[src/rtl/pipe_hazard_ctrl.sv]
// Pipeline sequencing / hazard controller for the 5-stage MIPS core: load-use stalls,
// MEM redirect flushes, syscall halt and mult/div busy sequencing. Optional macro: HAZARD_PERF_CNT_EN.
module pipe_hazard_ctrl #(
    parameter int MULT_LAT = 4,
    parameter int DIV_LAT  = 32,
    parameter int CNT_W    = 6
) (
    input  logic        clk,
    input  logic        rst_n,
    input  logic [4:0]  id_rs,
    input  logic [4:0]  id_rt,
    input  logic        id_uses_rs,
    input  logic        id_uses_rt,
    input  logic        id_hilo_use,
    input  logic        ex_is_load,
    input  logic        ex_rf_wen,
    input  logic [4:0]  ex_waddr,
    input  logic        ex_md_valid,
    input  logic        ex_md_is_mult,
    input  logic        mem_redirect,
    input  logic        wb_syscall,
    output logic        pc_en,
    output logic        if_id_en,
    output logic        if_id_clr,
    output logic        id_ex_clr,
    output logic        ex_mem_clr,
    output logic        md_start,
    output logic        md_busy,
    output logic        md_done,
    output logic        halted,
    output logic [15:0] perf_stall_cnt,
    output logic [15:0] perf_flush_cnt
);

    typedef enum logic [1:0] {
        RUN     = 2'd0,
        MD_WAIT = 2'd1,
        HALT    = 2'd2
    } state_t;

    localparam logic [CNT_W-1:0] MULT_CNT = CNT_W'(MULT_LAT - 1);
    localparam logic [CNT_W-1:0] DIV_CNT  = CNT_W'(DIV_LAT - 1);

    state_t           state_q, state_d;
    logic [CNT_W-1:0] cnt_q, cnt_d;
    logic             md_busy_q, md_busy_d;

    logic load_use;
    logic md_hold;
    logic stall;
    logic in_halt;

    always_comb begin
        in_halt  = (state_q == HALT);
        load_use = ex_is_load & ex_rf_wen & (ex_waddr != 5'd0) &
                   ((id_uses_rs & (id_rs == ex_waddr)) | (id_uses_rt & (id_rt == ex_waddr)));
        // A md op in EX is younger than a redirecting branch in MEM, so it must not start.
        md_start = ex_md_valid & (state_q == RUN) & ~mem_redirect & ~in_halt;
        md_done  = md_busy_q & (cnt_q == '0);
        md_hold  = id_hilo_use & ((state_q == MD_WAIT) | md_start);
        stall    = load_use | md_hold;
    end

    always_comb begin
        pc_en      = 1'b1;
        if_id_en   = 1'b1;
        if_id_clr  = 1'b0;
        id_ex_clr  = 1'b0;
        ex_mem_clr = 1'b0;
        if (in_halt) begin
            pc_en     = 1'b0;
            if_id_en  = 1'b0;
            id_ex_clr = 1'b1;
        end else if (mem_redirect) begin
            if_id_clr  = 1'b1;
            id_ex_clr  = 1'b1;
            ex_mem_clr = 1'b1;
        end else if (stall) begin
            pc_en     = 1'b0;
            if_id_en  = 1'b0;
            id_ex_clr = 1'b1;
        end
    end

    // The busy counter runs independently of the FSM so an op in flight finishes even after HALT.
    always_comb begin
        state_d   = state_q;
        cnt_d     = cnt_q;
        md_busy_d = md_busy_q;
        if (md_busy_q) begin
            if (cnt_q == '0) begin
                md_busy_d = 1'b0;
            end else begin
                cnt_d = cnt_q - 1'b1;
            end
        end
        if (md_start) begin
            md_busy_d = 1'b1;
            cnt_d     = ex_md_is_mult ? MULT_CNT : DIV_CNT;
        end
        case (state_q)
            RUN:     if (md_start) state_d = MD_WAIT;
            MD_WAIT: if (md_done)  state_d = RUN;
            default: state_d = HALT;
        endcase
        if (wb_syscall) state_d = HALT;
    end

    always_ff @(posedge clk or negedge rst_n) begin
        if (!rst_n) begin
            state_q   <= RUN;
            cnt_q     <= '0;
            md_busy_q <= 1'b0;
        end else begin
            state_q   <= state_d;
            cnt_q     <= cnt_d;
            md_busy_q <= md_busy_d;
        end
    end

    assign md_busy = md_busy_q;
    assign halted  = in_halt;

`ifdef HAZARD_PERF_CNT_EN
    logic [15:0] stall_cnt_q, stall_cnt_d;
    logic [15:0] flush_cnt_q, flush_cnt_d;

    always_comb begin
        stall_cnt_d = stall_cnt_q;
        flush_cnt_d = flush_cnt_q;
        if (stall & ~mem_redirect & ~in_halt & (stall_cnt_q != 16'hFFFF))
            stall_cnt_d = stall_cnt_q + 16'd1;
        if (mem_redirect & ~in_halt & (flush_cnt_q != 16'hFFFF))
            flush_cnt_d = flush_cnt_q + 16'd1;
    end

    always_ff @(posedge clk or negedge rst_n) begin
        if (!rst_n) begin
            stall_cnt_q <= 16'h0000;
            flush_cnt_q <= 16'h0000;
        end else begin
            stall_cnt_q <= stall_cnt_d;
            flush_cnt_q <= flush_cnt_d;
        end
    end

    assign perf_stall_cnt = stall_cnt_q;
    assign perf_flush_cnt = flush_cnt_q;
`else
    assign perf_stall_cnt = 16'h0000;
    assign perf_flush_cnt = 16'h0000;
`endif

endmodule

[config.mk]
export PLATFORM = ihp-sg13g2
export DESIGN_NAME = pipe_hazard_ctrl
export DESIGN_NICKNAME = d
export VERILOG_FILES = /design/src/rtl/pipe_hazard_ctrl.sv
export SDC_FILE = /design/constraint.sdc
export NUM_CORES = 1
export LEC_CHECK = 0
export BUFFER_PORTS_ARGS = -buffer_cell sg13g2_buf_1
export CORE_AREA = 20 20 83 86
export DETAILED_ROUTE_END_ITERATION = 16
export DIE_AREA = 0 0 103 106
export PLACE_DENSITY_LB_ADDON = 0.15
export SLEW_MARGIN = 20
export SYNTH_ARGS = -nofsm -noshare
export SYNTH_HDL_FRONTEND = slang
export SYNTH_SLANG_ARGS = --single-unit
[constraint.sdc]
create_clock -name clk -period 2.1 [get_ports clk]
set_input_delay 0 -clock clk [delete_from_list [all_inputs] [get_ports clk]]
set_output_delay 0 -clock clk [all_outputs]
set_load 0.005 [all_outputs]
==> results by group, run 1 <==
STA
  – Fmax achieved: 1080 MHz
  – Hold Vio Cnt, Final: 0
  – Min Tclk post-route: 0.930 ns
  – Setup violators final: 0
  – Fin crit share: 44.3%
  – RSZ-0062 raised after global routing: no
  – Max Clock Skew: 0.000802 ns
  – Max-fanout violation count: 0
  – TNS Setup: 0 ns
  – Crit path setup slack, layout: 1.17 ns
  – Max-slew violations: 0
  – Worst Tran Pin Value: 0.230 ns
  – Relative slew slack: 90.8%

Power and ir drop
  – Sequential Power Share: 63.8%
  – Internal: 368 uW
  – Comb power frac: 22.3%
  – Cell Pwr Density: 300 mW/mm^2
  – Peak supply drop: 1.33 mV
  – Clk pwr share: 13.8%
  – Switch Pwr: 121 uW
  – Net switching share of the total power: 24.7%
  – Static Leak: 134 nW

Logic synthesis
  – Post-Syn Instances: 107
  – Cell variety after synth: 24
  – Seq/Total Area, Yosys: 32.2%
  – Post-Synthesis Cell Area: 0.00137 mm^2
  – YS warnings: 1
  – Synthesis-stage register bit count: 9
  – Avg Inst Size Synth: 12.8 um^2
  – Commonest register cell after synthesis: dfrbpq_1

Setup path
  – CP Class: flop to primary output
  – Worst-path fanout max: 8
  – Critical path's top delay family: buffers and inverters
  – Crit path cell chain: nor3_1, buf_1, buf_1
  – Slowest cell on the critical path: dfrbpq_1
  – Critical path's largest stage delay: 0.22 ns
  – Crit path buf inv count: 2
  – Worst setup SP type: flop
  – Critical Path End Type: primary output
  – Worst EP required: 2.10 ns
  – Worst path arrival time: 0.93 ns
  – Cell repeated most along the worst path: buf_1

Final layout
  – Commonest cells after routing, fill and taps aside: buf_1 (36), tielo (32), dfrbpq_1 (9)
  – Share of layout cells above drive strength 1: 4.90%
  – Final nets: 170
  – Leading cell type in the layout, fill and taps excluded: buf_1
  – Antenna cells: 0
  – Design Area, Final: 0.00163 mm^2
  – Area growth, synth to finish: 19.2%
  – Post-Layout Cell Count: 143

Clock tree
  – Post-CTS setup buffers: 0
  – Clock-pin slew of the registers on the worst-case setup and hold paths: 0.05 ns
  – CTS tree: built
  – H-tree Lvls: 1
  – Clock Path Buffers: 2
  – CTS Buf Count: 3
  – Root buf cell: buf_2
  – Post-cts resize count: 0
  – Clock Latency Late Sink: 0.16 ns
  – Post-CTS Hold Fix Bufs: 0
  – TritonCTS Sinks: 9

Routing
  – Final ANT Viol Nets: 0
  – Avg WL per Cell: 23.0 um
  – Metal2 wire length: 1.79 mm
  – Initial DRC Count: 18
  – Drt first pass iters: 4
  – WL Metal3: 1.50 mm
  – Via-per-instance ratio: 4.48
  – DR WL Metal4: 3 um
  – Detailed-route DRC error count: 0
  – Top Metal Used: Metal4
  – WL final: 3.30 mm
  – Vias: 640

Die
  – Starting Density: 36.3%
  – Chip height: 106 um
  – Area of the die: 0.0109 mm^2
  – Core area: 0.00377 mm^2
  – Die X: 103 um
  – Row cnt: 16
  – # IOs: 67
  – Well Taps: 0

Global route
  – Global-route wire length before repair: 5.08 mm
  – Maximum number of pins on one net before global-route repair: 9
  – Initial antenna violation count: 0
  – Total grt overflow: 0
  – GRT Total Usage: 4.45%
  – Vias in the first global route: 744

Placed design
  – Dpl ws: 1.19 ns
  – Placed insts: 139
  – PortBufs: 34
  – GPL Wtd Cong: 0.555
  – Dpl hpwl: 2.94 mm
  – Post-DP Area: 0.00160 mm^2

Min path
  – Worst hold path class: input port to async pin

Run status
  – Status: complete, no violations

Flow run
  – Number of max-cap violations: 0
## through the flow
step / power [mW] / hold slack, ns / util, %
after global placement: 0.422 / 0.171 / 42.4
after CTS: 0.490 / 0.00307 / 43.3
after floorplan: 0.402 / 0.0669 / -
after global routing: 0.519 / 0.00111 / 43.3
final: 0.490 / 0.00610 / 43.3
after detailed placement: 0.422 / 0.173 / 42.4
## state kept, by name, summed over array words and instances (netlist names)
signal / count
md_busy: 1
state_q: 2
cnt_q: 6
## per-layer routing
metal	up-vias	global-route usage, %
Metal4	0	0
Metal1	364	-
Metal3	2	7.27
Metal5	-	0
Metal2	274	11.1
## Yosys cell counts, types with 3 or more instances
library cell / n / share of area (%)
o21ai_1: 4 / 2.6
and2_1: 3 / 2.0
inv_1: 3 / 1.2
nor3_1: 3 / 2.0
mux2_1: 3 / 4.0
a21oi_1: 8 / 5.3
nor2_1: 7 / 3.7
nor2b_1: 3 / 2.0
xor2_1: 8 / 8.5
buf_1: 34 / 18
dfrbpq_1: 9 / 32
nand2b_1: 3 / 2.0
or2_1: 3 / 2.0
## final timing paths
check / start / end / slack, ns / cells past startpoint
min reg2reg: cnt_q[5]$_DFFE_PN0P_ / cnt_q[5]$_DFFE_PN0P_ / 0.31 / 2
max reg2reg: state_q[0]$_DFFE_PN0P_ / cnt_q[2]$_DFFE_PN0P_ / 1.18 / 4
min in group clk: ex_md_is_mult / cnt_q[4]$_DFFE_PN0P_ / 0.01 / 2
min: rst_n / md_busy$_DFF_PN0_ / 0.006 / 1
max: state_q[0]$_DFFE_PN0P_ / md_start / 1.17 / 3
max in group asynchronous: rst_n / cnt_q[5]$_DFFE_PN0P_ / 1.81 / 2
## kinds of logic (layout without fill, tap and decap cells)
group	Yosys count	count (layout)	share of synthesized area, %
buf+inv	38	43	19.9
simple gates	32	32	23.3
compound gates	14	14	9.53
xor+xnor	10	10	10.6
flops	9	9	32.2
mux	3	3	3.97
other cells	1	32	0.530
## final cells by class
class,instances,area (um^2)
tie,32,232
multi-input combinational,59,650
fill,258,2140
timing repair buffer,36,261
clock buffer,3,27.2
clock inverter,1,5.44
sequential,9,441
inverter,3,16.3
## power groups by stage
stage	clock [mW]	sequential, mW	combinational, mW
4_1_cts	0.0708	0.312	0.107
5_1_grt	0.0762	0.316	0.127
6_report	0.0677	0.313	0.109
3_5_place_dp	0	0.317	0.105
2_1_floorplan	0	0.311	0.0908
3_3_place_gp	0	0.317	0.105
No activity file was read; power rests on OpenSTA's default activity.
==> inputs of run 2 (changes only) <==
==> constraint.sdc (replaced) <==
create_clock -name clk -period 0.9 [get_ports clk]
set_input_delay 0 -clock clk [delete_from_list [all_inputs] [get_ports clk]]
set_output_delay 0 -clock clk [all_outputs]
set_load 0.005 [all_outputs]
==> run 2 against run 1 <==
Global-route usage rose by 0.087 points. Worst hold slack improved by 0.014 ns. Register-to-register slack got worse by 1.1 ns. Clock power rose by 120%. Critical path depth rose by 2. Via count rose by 1.6%. Sequential share of layout area fell by 0.96 points. First-iteration DRC count rose by 33%. Non-clock buffer count rose by 6. Die area did not move. Utilization rose by 1.8 points. Cell area rose by 4.1%. Critical endpoint is now cnt_q[4]$_DFFE_PN0P_. Largest cell class unchanged. Largest power group unchanged.
==> results by group, run 2 (same netlist as run 1, synthesis figures left out) <==
Min path
  – Worst hold path class: input port to flop

STA
  – Relative slew slack: 93.8% (+3.0 points)
  – Crit path setup slack, layout: 0.0309 ns (-1.14 ns)
  – Setup violators final: 0 (unchanged)
  – Hold_ws: 0.0205 ns (+0.0144 ns)
  – Fmax achieved: 1150 MHz
  – Max-fanout violation count: 0 (unchanged)
  – Min Tclk post-route: 0.869 ns
  – Max-slew violations: 0 (unchanged)
  – Hold Vio Cnt, Final: 0 (unchanged)
  – Worst Tran Pin Value: 0.155 ns (-0.0755 ns)
  – Max Clock Skew: 0.00894 ns (+0.00814 ns)
  – Fin crit share: 96.6%

Clock tree
  – TritonCTS Sinks: 9 (unchanged)
  – Clock-pin slew of the registers on the worst-case setup and hold paths: 0.06 ns (about the same)
  – Clock Latency Late Sink: 0.16 ns (about the same)
  – Post-CTS Hold Fix Bufs: 0 (unchanged)
  – Post-cts resize count: 0 (unchanged)
  – Clock Path Buffers: 2 (unchanged)
  – CTS tree: built
  – CTS Buf Count: 3 (unchanged)
  – H-tree Lvls: 1 (unchanged)
  – Post-CTS setup buffers: 0 (unchanged)
  – Root buf cell: buf_2

Global route
  – Vias in the first global route: 740 (-0.54%)
  – Initial antenna violation count: 0 (unchanged)
  – Maximum number of pins on one net before global-route repair: 9 (unchanged)
  – GRT Total Usage: 4.54% (+0.087 points)
  – Global-route wire length before repair: 5.21 mm (+2.5%)
  – Total grt overflow: 0 (unchanged)

Routing
  – Avg WL per Cell: 23.2 um (+0.49%)
  – Final ANT Viol Nets: 0 (unchanged)
  – Detailed-route DRC error count: 0 (unchanged)
  – Initial DRC Count: 24 (+6)
  – Via-per-instance ratio: 4.36 (-2.5%)
  – WL final: 3.45 mm (+4.7%)
  – Vias: 650 (+1.6%)
  – Drt first pass iters: 4 (unchanged)

Final layout
  – Post-Layout Cell Count: 149 (+4.2%)
  – Antenna cells: 0 (unchanged)
  – Commonest cells after routing, fill and taps aside: buf_1 (42), tielo (32), a21oi_1 (8), xor2_1 (8), dfrbpq_1 (8)
  – Largest Register: cnt_q
  – Leading cell type in the layout, fill and taps excluded: buf_1
  – Final nets: 176 (+3.5%)
  – Share of layout cells above drive strength 1: 7.38% (+2.5 points)
  – Area growth, synth to finish: 24.1%
  – Largest register FFs: 6 (unchanged)

Die
  – # IOs: 67 (unchanged)
  – Area of the die: 0.0109 mm^2 (unchanged)
  – Core area: 0.00377 mm^2 (unchanged)
  – Chip height: 106 um (unchanged)
  – Well Taps: 0 (unchanged)
  – Row cnt: 16 (unchanged)
  – Die X: 103 um (unchanged)
  – Starting Density: 36.3% (unchanged)

Power and ir drop
  – Peak supply drop: 3.78 mV (+180%)
  – Final Power: 1.19 mW (+140%)
  – Static Leak: 130 nW (-2.8%)
  – Cell Pwr Density: 703 mW/mm^2 (+130%)

Placed design
  – Dpl hpwl: 3.10 mm (+5.2%)
  – GPL Wtd Cong: 0.555 (about the same)
  – Placed insts: 145 (+4.3%)
  – Dpl ws: 0.0483 ns (-1.14 ns)
  – PortBufs: 34 (unchanged)

Setup path
  – Worst path arrival time: 0.90 ns (-0.03 ns)
  – Slowest cell on the critical path: dfrbpq_2
  – CP Class: flop to flop
  – Critical Path End Type: flop
  – Critical path's largest stage delay: 0.20 ns (-0.02 ns)
  – Worst-path fanout max: 3 (-5)
  – Critical path's top delay family: simple AND/OR/NAND/NOR gates
  – Crit path cell chain: nand2b_2, nor4_2, mux2_1, nor2_1, a21oi_1
  – Crit path buf inv count: 0 (-2)
  – Worst setup SP type: flop
  – Worst EP required: 0.93 ns (-1.17 ns)

Run status
  – Status: complete, no violations

Flow run
  – Number of max-cap violations: 0 (unchanged)
==> run 2: path summary, 6_finish.rpt <==
kind                                 startpoint                   end  slack, ns  cells after the start
max                        cnt_q[0]$_DFFE_PN0P_  cnt_q[4]$_DFFE_PN0P_       0.03                      5
min                               ex_md_is_mult  cnt_q[3]$_DFFE_PN0P_       0.02                      2
max reg2reg                cnt_q[0]$_DFFE_PN0P_  cnt_q[4]$_DFFE_PN0P_       0.03                      5
min reg2reg                cnt_q[5]$_DFFE_PN0P_  cnt_q[5]$_DFFE_PN0P_       0.31                      2
max in group asynchronous                 rst_n  cnt_q[4]$_DFFE_PN0P_       0.57                      2
min in group asynchronous                 rst_n  cnt_q[0]$_DFFE_PN0P_       0.12                      1
==> run 2: area by class of cell <==
class                   instances  area (um^2)
fillers                       255         2070
multi-input cells              59          671
flip-flops and latches          9          443
repair buffers                 42          305
tie cells                      32          232
clock buffers                   3         27.2
inverters                       3         16.3
clock inverters                 1         5.44
==> run 2: layer usage <==
layer   vias up  wire, um  GRT usage, %
Metal5        -         0             0
Metal1      377         -             -
Metal2      273      1910          11.7
Metal4        0         0             0
Metal3        0      1550          7.14
==> run 2: worst register-to-register path, stage by stage (launching register included) <==
cell	delay, ns
dfrbpq_2	0.20
nand2b_2	0.13
nor4_2	0.13
mux2_1	0.19
nor2_1	0.06
a21oi_1	0.04
==> run 2: per-stage QoR <==
stage / TNS, ns / area, um^2 / util [%]
after floorplan: 0 / 1590 / -
after global placement: 0 / 1640 / 43.6
after detailed placement: 0 / 1640 / 43.6
after CTS: 0 / 1680 / 44.4
after global routing: -0.0680 / 1700 / 45.0
final: 0 / 1700 / 45.0
==> run 2: power breakdown <==
group	switching (mW)	internal, mW	total [mW]
Combinational	0.157	0.146	0.303
Sequential	0.0675	0.672	0.740
Clock	0.0824	0.0694	0.152
==> inputs of run 3 (changes only) <==
--- a/config.mk
+++ b/config.mk
@@ -6,9 +6,9 @@
 export NUM_CORES = 1
 export LEC_CHECK = 0
 export BUFFER_PORTS_ARGS = -buffer_cell sg13g2_buf_1
-export CORE_AREA = 20 20 83 86
+export CORE_AREA = 18 18 81 84
 export DETAILED_ROUTE_END_ITERATION = 16
-export DIE_AREA = 0 0 103 106
+export DIE_AREA = 0 0 99 102
 export PLACE_DENSITY_LB_ADDON = 0.15
 export SLEW_MARGIN = 20
 export SYNTH_ARGS = -nofsm -noshare
==> run 3 against run 2 <==
Combinational power down 2%. Global-route usage about the same. Clock skew down 0.0070 ns. Sequential cell count unchanged. Critical endpoint unchanged. Via count up 0.77%. Cell count up 0.67%. First-iteration DRC count up 96%. Cell area down 0.21%.
==> results by group, run 3 (same netlist as run 1, synthesis figures left out) <==
Run status
  – Status: complete, no violations

Global route
  – GRT Total Usage: 4.53% (-0.011 points)
  – Maximum number of pins on one net before global-route repair: 8 (-1)
  – Global-route wire length before repair: 4.92 mm (-5.4%)
  – Initial antenna violation count: 0 (unchanged)
  – Vias in the first global route: 757 (+2.3%)
  – Total grt overflow: 0 (unchanged)

Clock tree
  – Clock Path Buffers: 2 (unchanged)
  – CTS Buf Count: 3 (unchanged)
  – Clock Latency Late Sink: 0.16 ns (about the same)
  – H-tree Lvls: 1 (unchanged)
  – Post-CTS Hold Fix Bufs: 0 (unchanged)
  – Root buf cell: buf_2
  – CTS tree: built
  – TritonCTS Sinks: 9 (unchanged)
  – Clock-pin slew of the registers on the worst-case setup and hold paths: 0.06 ns (about the same)

STA
  – Relative slew slack: 93.1% (-0.74 points)
  – RSZ-0062 raised after global routing: yes
  – Fin crit share: 98.1% (+1.6 points)
  – Max Clock Skew: 0.00190 ns (-0.00705 ns)
  – Min Tclk post-route: 0.883 ns (+0.0142 ns)
  – Setup violators final: 0 (unchanged)
  – Fmax achieved: 1130 MHz (-1.6%)
  – Hold Vio Cnt, Final: 0 (unchanged)
  – Worst Tran Pin Value: 0.173 ns (+0.0185 ns)
  – Max-fanout violation count: 0 (unchanged)
  – Max-slew violations: 0 (unchanged)
  – Crit path setup slack, layout: 0.0167 ns (-0.0142 ns)

Power and ir drop
  – Internal: 885 uW (-0.35%)
  – Net switching share of the total power: 25.4% (-0.28 points)
  – Switch Pwr: 301 uW (-1.8%)
  – Peak supply drop: 3.27 mV (-14%)
  – Sequential Power Share: 61.7% (-0.2 points)
  – Static Leak: 147 nW (+13%)
  – Cell Pwr Density: 699 mW/mm^2 (-0.51%)
  – Clk pwr share: 13.3% (+0.6 points)
  – Comb power frac: 25.0% (-0.4 points)

Die
  – Well Taps: 0 (unchanged)
  – # IOs: 67 (unchanged)
  – Chip height: 102 um (-3.8%)
  – Starting Density: 34.2% (-2.1 points)
  – Die X: 99 um (-3.9%)
  – Core area: 0.00401 mm^2 (+6.2%)
  – Row cnt: 17 (+1)
  – Area of the die: 0.0101 mm^2 (-7.5%)

Setup path
  – CP Class: flop to flop
  – Worst path arrival time: 0.92 ns (+0.02 ns)
  – Critical Path End Type: flop
  – Worst EP required: 0.94 ns (about the same)
  – Worst-path fanout max: 3 (unchanged)
  – Setup crit start: cnt_q[0]$_DFFE_PN0P_
  – R2R depth: 5 (unchanged)
  – R2R Path Start: cnt_q[0]$_DFFE_PN0P_
  – Worst setup SP type: flop

Final layout
  – Area of the multi-input gates: 659 um^2 (-1.9%)
  – Commonest cells after routing, fill and taps aside: buf_1 (42), tielo (32), a21oi_1 (8), xor2_1 (8), dfrbpq_1 (8)
  – Final nets: 177 (+0.57%)
  – Largest register FFs: 6 (unchanged)
  – Leading cell type in the layout, fill and taps excluded: buf_1
  – # fillers: 267 (+4.7%)
  – Antenna cells: 0 (unchanged)
  – Area growth, synth to finish: 23.8%
  – Design Area, Final: 0.00170 mm^2 (-0.21%)
  – Share of layout cells above drive strength 1: 8.00% (+0.62 points)
  – Register area: 443 um^2 (unchanged)
  – Largest Register: cnt_q

Routing
  – WL Metal3: 1.46 mm (-5.8%)
  – Drt first pass iters: 4 (unchanged)
  – Final ANT Viol Nets: 0 (unchanged)
  – Initial DRC Count: 47 (+96%)
  – WL final: 3.30 mm (-4.5%)
  – Via-per-instance ratio: 4.37 (about the same)
  – Vias: 655 (+0.77%)
  – DR WL Metal4: 34 um (+34 um)
  – Metal2 wire length: 1.81 mm (-5.3%)
  – Avg WL per Cell: 22.0 um (-5.1%)
  – Detailed-route DRC error count: 0 (unchanged)

Min path
  – Worst hold path class: input port to flop
  – Hold Crit Depth: 2 (unchanged)
  – Hold Startpoint: ex_md_is_mult

Flow run
  – Number of max-cap violations: 0 (unchanged)

Placed design
  – Dpl ws: 0.0302 ns (-0.0181 ns)
  – GPL Wtd Cong: 0.581 (+4.6%)
  – Post-DP Area: 0.00163 mm^2 (-0.88%)
  – Dpl hpwl: 2.89 mm (-6.6%)
  – PortBufs: 34 (unchanged)
[run 3: cell type report]
type | instances | area share [%]
clock inverter | 1 | 0.321
tie | 32 | 13.7
sequential | 9 | 26.1
inverter | 3 | 0.963
clock buffer | 3 | 1.60
timing repair buffer | 43 | 18.5
multi-input combinational | 59 | 38.8
[run 3: stage by stage]
step | TNS [ns] | cells | power (mW) | hold slack (ns) | util, %
finish | 0 | 150 | 1.19 | 0.0138 | 42.3
global route | -0.303 | 150 | 1.28 | 0.0120 | 42.3
CTS | 0 | 147 | 1.16 | 0.0108 | 41.4
detailed placement | 0 | 143 | 1.01 | 0.177 | 40.6
global placement | 0 | 143 | 1.00 | 0.178 | 40.6
floorplan | 0 | 138 | 0.938 | 0.0669 | -
[run 3: path summary, 6_finish.rpt]
path                                   endpoint  slack [ns]
hold / removal             cnt_q[4]$_DFFE_PN0P_        0.01
setup reg to reg           cnt_q[4]$_DFFE_PN0P_        0.02
min in group asynchronous  cnt_q[2]$_DFFE_PN0P_        0.14
setup / recovery           cnt_q[4]$_DFFE_PN0P_        0.02
hold reg to reg            cnt_q[5]$_DFFE_PN0P_        0.30
max in group asynchronous  cnt_q[1]$_DFFE_PN0P_        0.55
[run 3: per-layer routing]
| layer | vias up | share of wire, % | track usage (%) |
|---|---|---|---|
| Metal3 | 10 | 44 | 7.58 |
| Metal4 | 0 | 1.0 | 0 |
| Metal5 | - | 0 | 0 |
| Metal1 | 379 | - | - |
| Metal2 | 266 | 55 | 10.8 |
[run 3: worst max-delay path, cell delays in order (launching register included)]
cell and delay, ns:
dfrbpq_2 0.20, nand2b_2 0.13, nor4_1 0.14, mux2_1 0.20, nor2_1 0.06, a21oi_1 0.04
[run 3: power by group through the flow]
stage / Sequential [mW] / Clock (mW) / Combinational [mW]
after global placement: 0.738 / 0 / 0.263
after CTS: 0.728 / 0.164 / 0.270
after global routing: 0.745 / 0.186 / 0.343
final: 0.732 / 0.158 / 0.297
after detailed placement: 0.740 / 0 / 0.266
after floorplan: 0.726 / 0 / 0.212
[run 3: timing repair]
item,CTS,global route
endpoints found under the setup margin,0,4
setup buffers,0,3
gates resized for setup,0,5
